File: src/rtl/gpio_rgb_collector.sv
// Collects R/G/B plane words from the processor GPIO and streams 24-bit pixels.
// Optional frame checksum output enabled by GPIO_COLLECTOR_CHECKSUM_EN.
module gpio_rgb_collector #(
    parameter int WORDS = 40000,
    parameter int CNT_W = 16
) (
    input  logic             clk,
    input  logic             rst,
    input  logic [31:0]      gpio_i,
    input  logic             arm_i,
    input  logic             en_r_i,
    input  logic             en_g_i,
    input  logic             en_b_i,
    output logic [23:0]      pix_o,
    output logic             pix_valid_o,
    input  logic             pix_ready_i,
    output logic             pix_last_o,
    output logic [CNT_W-1:0] word_cnt_o,
    output logic             done_o,
    output logic             ovf_o,
    output logic             seq_err_o
`ifdef GPIO_COLLECTOR_CHECKSUM_EN
    ,
    output logic [31:0]      checksum_o
`endif
);

    localparam logic [CNT_W-1:0] LAST_CNT  = CNT_W'(WORDS);
    localparam logic [CNT_W-1:0] LAST_BANK = CNT_W'(WORDS - 1);

    typedef enum logic [2:0] {
        IDLE,
        EXP_R,
        EXP_G,
        EXP_B,
        DONE
    } state_t;

    state_t           state;
    state_t           state_n;

    logic [1:0][31:0] bank_r;
    logic [1:0][31:0] bank_g;
    logic [1:0][31:0] bank_b;
    logic [1:0]       full;
    logic             wp;
    logic             rp;

    logic             drop;
    logic             drop_n;
    logic             st_r;
    logic             st_g;
    logic             st_b;
    logic             set_err;
    logic             set_ovf;
    logic             multi;
    logic             bank_free;
    logic [CNT_W-1:0] cnt_inc;

    logic [CNT_W-1:0] emit_cnt;
    logic [1:0]       k;
    logic [1:0]       ld_k;
    logic [4:0]       ld_sh;
    logic [23:0]      ld_pix;
    logic             accept;
    logic             emit_free;

    assign multi = (en_r_i & en_g_i) | (en_r_i & en_b_i) | (en_g_i & en_b_i);

    assign accept    = pix_valid_o & pix_ready_i;
    assign emit_free = accept & (k == 2'd3);

    // A bank being released by the emitter this edge may be refilled this edge.
    assign bank_free = ~full[wp] | (emit_free & (rp == wp));

    assign cnt_inc = word_cnt_o + CNT_W'(1);

    assign pix_last_o = pix_valid_o & (k == 2'd3) & (emit_cnt == LAST_BANK);

    assign ld_k   = pix_valid_o ? k + 2'd1 : 2'd0;
    assign ld_sh  = {ld_k, 3'b000};
    assign ld_pix = {bank_r[rp][ld_sh +: 8],
                     bank_g[rp][ld_sh +: 8],
                     bank_b[rp][ld_sh +: 8]};

    always_ff @(posedge clk) begin
        if (!rst) begin
            state <= IDLE;
            drop  <= 1'b0;
        end else begin
            state <= state_n;
            drop  <= drop_n;
        end
    end

    always_comb begin
        state_n = state;
        drop_n  = drop;
        st_r    = 1'b0;
        st_g    = 1'b0;
        st_b    = 1'b0;
        set_err = 1'b0;
        set_ovf = 1'b0;
        unique case (state)
            IDLE: begin
                if (arm_i) state_n = EXP_R;
            end
            EXP_R: begin
                if (multi) begin
                    set_err = 1'b1;
                    drop_n  = 1'b0;
                end else if (en_r_i) begin
                    drop_n = 1'b0;
                    if (bank_free) begin
                        st_r    = 1'b1;
                        state_n = EXP_G;
                    end else begin
                        set_ovf = 1'b1;
                        drop_n  = 1'b1;
                    end
                end else if (en_g_i) begin
                    if (!drop) set_err = 1'b1;
                end else if (en_b_i) begin
                    if (drop) drop_n = 1'b0;
                    else      set_err = 1'b1;
                end
            end
            EXP_G: begin
                if (multi) begin
                    set_err = 1'b1;
                    state_n = EXP_R;
                end else if (en_g_i) begin
                    st_g    = 1'b1;
                    state_n = EXP_B;
                end else if (en_r_i) begin
                    // the partial bank is never full, so the restart R fits
                    set_err = 1'b1;
                    st_r    = 1'b1;
                end else if (en_b_i) begin
                    set_err = 1'b1;
                    state_n = EXP_R;
                end
            end
            EXP_B: begin
                if (multi) begin
                    set_err = 1'b1;
                    state_n = EXP_R;
                end else if (en_b_i) begin
                    st_b    = 1'b1;
                    state_n = (cnt_inc == LAST_CNT) ? DONE : EXP_R;
                end else if (en_r_i) begin
                    set_err = 1'b1;
                    st_r    = 1'b1;
                    state_n = EXP_G;
                end else if (en_g_i) begin
                    set_err = 1'b1;
                    state_n = EXP_R;
                end
            end
            DONE: begin
                state_n = DONE;
            end
            default: begin
                state_n = IDLE;
            end
        endcase
    end

    always_ff @(posedge clk) begin
        if (!rst) begin
            bank_r      <= '0;
            bank_g      <= '0;
            bank_b      <= '0;
            full        <= '0;
            wp          <= 1'b0;
            rp          <= 1'b0;
            word_cnt_o  <= '0;
            emit_cnt    <= '0;
            k           <= 2'd0;
            pix_o       <= '0;
            pix_valid_o <= 1'b0;
            done_o      <= 1'b0;
            ovf_o       <= 1'b0;
            seq_err_o   <= 1'b0;
        end else begin
            if (set_err) seq_err_o <= 1'b1;
            if (set_ovf) ovf_o <= 1'b1;
            if (st_r) bank_r[wp] <= gpio_i;
            if (st_g) bank_g[wp] <= gpio_i;

            if (emit_free) begin
                full[rp]    <= 1'b0;
                rp          <= ~rp;
                k           <= 2'd0;
                pix_o       <= '0;
                pix_valid_o <= 1'b0;
                if (emit_cnt != LAST_CNT) emit_cnt <= emit_cnt + CNT_W'(1);
                if (pix_last_o) done_o <= 1'b1;
            end else if (accept) begin
                k     <= ld_k;
                pix_o <= ld_pix;
            end else if (!pix_valid_o && full[rp]) begin
                k           <= ld_k;
                pix_o       <= ld_pix;
                pix_valid_o <= 1'b1;
            end

            // placed after the release so a refill of the same bank wins
            if (st_b) begin
                bank_b[wp] <= gpio_i;
                full[wp]   <= 1'b1;
                wp         <= ~wp;
                if (word_cnt_o != LAST_CNT) word_cnt_o <= cnt_inc;
            end
        end
    end

`ifdef GPIO_COLLECTOR_CHECKSUM_EN
    always_ff @(posedge clk) begin
        if (!rst) begin
            checksum_o <= '0;
        end else if (accept && !done_o) begin
            checksum_o <= checksum_o + {8'h00, pix_o};
        end
    end
`endif

endmodule
File: config.mk
export PLATFORM = ihp-sg13g2
export DESIGN_NAME = gpio_rgb_collector
export DESIGN_NICKNAME = d
export VERILOG_FILES = /design/src/rtl/gpio_rgb_collector.sv
export SDC_FILE = /design/constraint.sdc
export NUM_CORES = 1
export LEC_CHECK = 0
export ABC_AREA = 0
export BUFFER_PORTS_ARGS = -buffer_cell sg13g2_buf_4
export CORE_MARGIN = 24
export CORE_UTILIZATION = 45
export DETAILED_ROUTE_END_ITERATION = 12
export PLACE_DENSITY = 0.73
export SYNTH_ARGS = -nofsm -noshare
export SYNTH_HDL_FRONTEND = slang
export SYNTH_SLANG_ARGS = --single-unit
File: constraint.sdc
create_clock -name clk -period 1.7 [get_ports clk]
set_clock_uncertainty 0.05 [all_clocks]
set_input_delay 0.085 -clock clk [delete_from_list [all_inputs] [get_ports clk]]
set_output_delay 0.085 -clock clk [all_outputs]
set_load 0.01 [all_outputs]
==> results.py, run 1 <==
metrics = {
    "sta": {
        "setup_viol": 0,
        "rsz0062_at_grt": "false",
        "finalMaxSlewViolations": 0,
        "drv_fanout": 0,
        "tightest_slew_ns": 0.364,
        "fmax_mhz": 625,
        "fin_crit_sh_pct": 94.1,
        "fin_crit_ns": 1.60,
        "max-slew-margin-rel_pct": 85.5,
        "final.setup.tns_ns": 0,
        "timing.hold.ws_ns": 0.0510,
        "finalHoldViolCount": 0,
    },
    "cells_and_area": {
        "diodes": 0,
        "fin_area_um2": 30000,
        "drive_above_1_share_pct": 10.4,
        "nets": 1714,
        "fill_cells": 2623,
        "area_growth_pct": 24.6,
    },
    "floorplanning": {
        "initial_core_util_pct": 45.9,
        "dieArea_um2": 77900,
        "rows": 60,
        "die_h_um": 279,
        "num_tap_cells": 0,
        "core_um2": 52400,
        "die_x_um": 279,
        "io_pins": 84,
    },
    "route": {
        "dr.pass1.iters": 4,
        "drt_iter0_drc": 485,
        "vias_per_cell": 5.80,
        "drc_errors": 0,
        "routed_wl_um": 48100,
        "wl_per_cell_um": 28.6,
        "drtAntennaViolNets": 0,
        "vias": 9746,
    },
    "logic_synthesis": {
        "avgSynthCellArea_um2": 19.8,
        "synth.area.top_cells": "dfrbpq_1 53%, mux2_1 10%, mux4_1 7.6%, and2_1 6.3%, nand2_1 4.9%",
        "synth_comb_area_leader": "multiplexers",
        "synth_mux_area_share_pct": 17.6,
        "ys_ff_latch": 262,
        "synthesis.instances": 1217,
        "synth-simple-area-share_pct": 16.5,
        "ys_seq_area_share_pct": 53.4,
        "synth_xor_area_share_pct": 1.69,
        "yosys_warnings": 1,
        "syn_area_um2": 24000,
        "synth_top_area_share_pct": 53.4,
        "ys_types": 33,
        "synth_compound_area_share_pct": 6.33,
        "synth.largest_area_cell": "dfrbpq_1",
    },
    "power_and_ir_drop": {
        "leakagePower_nw": 1610,
        "peakVddDrop_uv": 10300,
        "p_per_area_nw_per_um2": 497,
    },
    "global_route": {
        "antenna_found_initial": 0,
        "grt_pass1_wl_um": 73900,
        "gr-total-overflow": 0,
        "grt_max_degree": 9,
        "grt_usage_pct": 8.14,
        "first_global_vias": 10300,
    },
    "clocking": {
        "htree_levels": 3,
        "cts_buffers": 42,
        "cts_root_buffer": "buf_8",
        "clock_tree.buffer_depth": 3,
        "cts_tree": "done",
        "cts.sinks": 262,
        "clk_pin_slew_ns": 0.03,
        "clock_latency_ns": 0.31,
    },
    "worst_setup_path": {
        "path_max_fanout": 8,
        "path_class": "reg2reg",
        "critical_path_required_ns": 1.83,
        "cp_cell_sequence": "nand4_1 -> buf_1 -> o21ai_1 -> a21oi_1 -> or2_2 -> buf_2 -> mux2_1",
        "cp-end-kind": "flop",
        "start_kind": "flop",
        "arrival_ns": 1.73,
        "cp_slowest_cell": "dfrbpq_1",
        "slowest_delay_ns": 0.26,
    },
    "place": {
        "portBuffers": 83,
        "post-dp-hpwl_um": 36200,
        "dpl_cell_area_um2": 27300,
        "routabilityCongestion": 0.494,
    },
    "job": {
        "maxCapViolations": 0,
    },
    "worst_hold_path": {
        "hold_path.class": "in2reg",
    },
    "outcome": {
        "status": "completed",
    },
}
-- metrics by stage --
stage	power (W)	std cells	utilization [%]	worst slack, ns
6_report	0.0149	1681	57.2	0.100
5_1_grt	0.0152	1681	57.2	0.000540
4_1_cts	0.0149	1679	57.1	0.0133
3_5_place_dp	0.00919	1596	52.2	0.0445
3_3_place_gp	0.00918	1596	52.2	0.00420
2_1_floorplan	0.00898	1478	-	0.217
-- worst max-delay path, delay by kind of cell, from the launching register on --
| kind | cells | cell delay (ns) |
|---|---|---|
| buffers and inverters | 2 | 0.32 |
| DFF | 1 | 0.26 |
| muxes | 1 | 0.16 |
| and+or+nand+nor | 2 | 0.44 |
| AOI/OAI and AO/OA | 2 | 0.25 |
-- timing repair --
item | 4_1_cts | 5_1_grt
endpoints found under the hold margin | 80 | 0
setup buffers | 0 | 2
gates resized for setup | 0 | 5
setup endpoints to repair | 0 | 46
hold buffers | 33 | 0
-- flip-flops by register name, indices dropped and copies added, names as in the netlist --
signal	cells
ovf_o	1
k	2
state	3
word_cnt_o	16
full	2
seq_err_o	1
pix_o	24
bank_r	64
emit_cnt	16
done_o	1
bank_g	64
wp	1
pix_valid_o	1
rp	1
bank_b	64
drop	1
-- path summary, 6_finish.rpt --
check	start	endpoint	slack (ns)	depth (start not counted)
worst max-delay path	k[0]	bank_r[36]	0.10	7
worst min-delay path	rst	bank_r[16]	0.05	3
worst min register to register	done_o	done_o	0.23	2
worst max register to register	k[0]	bank_r[36]	0.10	7
-- layer usage --
layer / global-route usage, % / vias up / routed length (um)
Metal5: 0 / - / 0
Metal4: 0.0442 / 0 / 1100
Metal3: 13.2 / 165 / 21700
Metal2: 19.9 / 4471 / 25300
Metal1: - / 5110 / -
-- report_power, final --
group,switching (W),internal (W)
Clock,0.00192,0.00379
Sequential,0.0000411,0.00847
Combinational,0.000391,0.000286
Total,0.00235,0.0126
-- cells in the mapped netlist (all sizes together) --
cell    number
nand4       14
a221oi       1
nor3        12
mux4        48
xnor2       15
nand2      161
and4         3
and3         2
or3          3
inv         19
o21ai       49
nor2        44
dfrbpq     262
buf        101
nand3b       3
nand3       17
a21oi       83
tiehi        1
a22oi       25
a21o         3
xor2        13
mux2       133
nand2b       9
and2       168
or4          1
or2          4
nor4        13
nor2b       10
-- cell usage in the layout (no fill, tap or decap), types with 13 or more instances in the layout --
master,instances
o21ai_1,49
nor2_1,44
xnor2_1,15
nand4_1,14
buf_1,104
nand3_1,17
xor2_1,13
dlygate4sd3_1,33
dfrbpq_1,262
mux2_1,133
tiehi,262
a22oi_1,25
a21oi_1,83
mux4_1,48
and2_1,167
buf_2,22
buf_16,40
buf_8,16
nand2_1,160
inv_1,19
buf_4,88
-- cell type report --
cell class,count,area [um^2],area share [%]
Timing Repair Buffer,254,2940,9.80
Inverter,19,103,0.345
Sequential cell,262,12800,42.8
Tie cell,262,1900,6.35
Multi-Input combinational cell,834,10200,33.9
Clock inverter,1,7.26,0.0242
Clock buffer,49,2030,6.76
-- logic make-up (layout without fill, tap and decap cells) --
| family | count (synthesis) | count (layout) |
|---|---|---|
| xor+xnor | 28 | 28 |
| simple gates | 464 | 464 |
| mux | 181 | 181 |
| buf+inv | 120 | 323 |
| other cells | 1 | 262 |
| compound gates | 161 | 161 |
| flops | 262 | 262 |
Power figures use the tool's default switching activity.
==> run 2: changes to the inputs <==
- ABC_AREA: 0 -> unset
- HOLD_SLACK_MARGIN: unset -> 0.1
==> run 2 against run 1 <==
Against the previous run: core utilization rose by 0.12 points; sequential share of layout area is 0.093 points lower; non-clock buffer count grew 4; global-route usage about the same; die area stayed put; critical endpoint unchanged; maximum frequency decreased by 0.19%; worst hold slack improved by 0.077 ns; sequential power is essentially flat; combinational power is 0.9% higher; clock power about the same.
==> results.py, run 2 (synthesized netlist as in run 1, its figures left out) <==
metrics = {
    "outcome": {
        "status": "completed",
    },
    "cells_and_area": {
        "layout_common_cells": "262 x dfrbpq_1, 262 x tiehi, 167 x and2_1",
        "finalCoreUtilization_pct": 57.3,
        "fill_cells": 2617,
        "nets": 1718,
        "top_regs": "bank_b x64, bank_g x64, bank_r x64",
        "diodes": 0,
        "drive_above_1_share_pct": 10.3,
        "area_growth_pct": 24.9,
    },
    "worst_setup_path": {
        "cp_top_family": "simple AND/OR/NAND/NOR gates",
        "r2r_start": "k[0]",
        "cp_slowest_cell": "dfrbpq_1",
        "slowest_delay_ns": 0.26,
        "start_kind": "flop",
        "arrival_ns": 1.74,
        "cp-endpoint": "bank_r[36]",
        "reg2reg_slack_ns": 0.1,
        "reg2reg_depth": 7,
        "path_max_fanout": 8,
        "cp_num_cells": 7,
        "critical_path_required_ns": 1.83,
        "cp-end-kind": "flop",
        "path_class": "reg2reg",
        "r2r-end": "bank_r[36]",
        "critPathBufInv": 2,
        "startpoint": "k[0]",
        "cp_cell_sequence": "nand4_1 -> buf_1 -> o21ai_1 -> a21oi_1 -> or2_2 -> buf_2 -> mux2_1",
    },
    "floorplanning": {
        "core_um2": 52400,
        "initial_core_util_pct": 45.9,
        "dieArea_um2": 77900,
        "die_x_um": 279,
        "die_h_um": 279,
        "num_tap_cells": 0,
        "rows": 60,
        "io_pins": 84,
    },
    "clocking": {
        "htree_levels": 3,
        "cts_tree": "done",
        "clock_latency_ns": 0.31,
        "cts_root_buffer": "buf_8",
        "clk_pin_slew_ns": 0.03,
        "cts.sinks": 262,
        "clock_tree.buffer_depth": 3,
        "cts_buffers": 42,
    },
    "route": {
        "wl_per_cell_um": 28.6,
        "drc_errors": 0,
        "drt_iter0_drc": 491,
        "dr.pass1.iters": 5,
        "vias_per_cell": 5.80,
        "drtAntennaViolNets": 0,
        "routed_wl_um": 48200,
        "vias": 9776,
    },
    "sta": {
        "fmax_mhz": 624,
        "fin_crit_sh_pct": 94.3,
        "finalMaxSlewViolations": 0,
        "tightest_slew_ns": 0.360,
        "timing.hold.ws_ns": 0.128,
        "fin_crit_ns": 1.60,
        "setup_viol": 0,
        "final.setup.tns_ns": 0,
        "rsz0062_at_grt": "false",
        "finalHoldViolCount": 0,
        "max-slew-margin-rel_pct": 85.6,
        "drv_fanout": 0,
    },
    "place": {
        "routabilityCongestion": 0.494,
        "portBuffers": 83,
        "post-dp-hpwl_um": 36200,
    },
    "power_and_ir_drop": {
        "leakagePower_nw": 1610,
        "p_per_area_nw_per_um2": 496,
        "peakVddDrop_uv": 10300,
        "finalPower_w": 0.0149,
    },
    "global_route": {
        "grt_pass1_wl_um": 74000,
        "first_global_vias": 10300,
        "grt_max_degree": 9,
        "gr-total-overflow": 0,
        "antenna_found_initial": 0,
        "grt_usage_pct": 8.15,
    },
    "job": {
        "maxCapViolations": 0,
    },
    "worst_hold_path": {
        "hold_path.class": "in2reg",
        "whs_path_depth": 5,
    },
}
[run 2: final cells by class]
cell class / count / area, um^2 / area share (%)
flip-flops and latches: 262 / 12800 / 42.7
multi-input cells: 834 / 10200 / 33.8
repair buffers: 258 / 3000 / 9.99
clock buffers: 49 / 2030 / 6.75
tie cells: 262 / 1900 / 6.33
inverters: 19 / 103 / 0.344
clock inverters: 1 / 7.26 / 0.0242
[run 2: tightest hold or removal path: stages]
cell     delay (ns)
buf_4          0.07
a21oi_1        0.05
nand3_1        0.09
a22oi_1        0.07
a21oi_1        0.04
[run 2: how the worst min path moves through the flow]
stage          slack [ns]  startpoint    endpoint
5_1_grt              0.13       arm_i    state[0]
2_1_floorplan        0.14   gpio_i[0]  bank_b[32]
3_5_place_dp         0.23      done_o      done_o
6_report             0.13       arm_i    state[0]
4_1_cts              0.11       arm_i    state[0]
3_3_place_gp         0.22    pix_o[6]    pix_o[6]
[run 2: per-layer routing]
layer   routed length [um]  global-route usage, %  vias up
Metal5                   0                      0        -
Metal4                1040                 0.0442        0
Metal3               21800                   13.3      166
Metal2               25300                   20.0     4491
Metal1                   -                      -     5119
[run 2: per-stage QoR]
stage          setup slack [ns]  instance area (um^2)  std cells
3_3_place_gp            0.00420                 27300       1596
2_1_floorplan             0.217                 25900       1478
4_1_cts                  0.0133                 30000       1683
3_5_place_dp             0.0445                 27300       1596
5_1_grt                0.000540                 30000       1685
6_report                 0.0974                 30000       1685
[run 2: where the power goes]
group | internal, W | total (W) | switching, W
Sequential | 0.00847 | 0.00851 | 0.0000411
Combinational | 0.000291 | 0.000683 | 0.000392
Clock | 0.00379 | 0.00571 | 0.00191
[run 2: what timing repair did]
action | 4_1_cts | 5_1_grt
setup buffers | 0 | 2
resized for setup | 0 | 5
endpoints found under the setup margin | 0 | 46
hold buffers | 37 | 0
hold endpoints to repair | 198 | 0
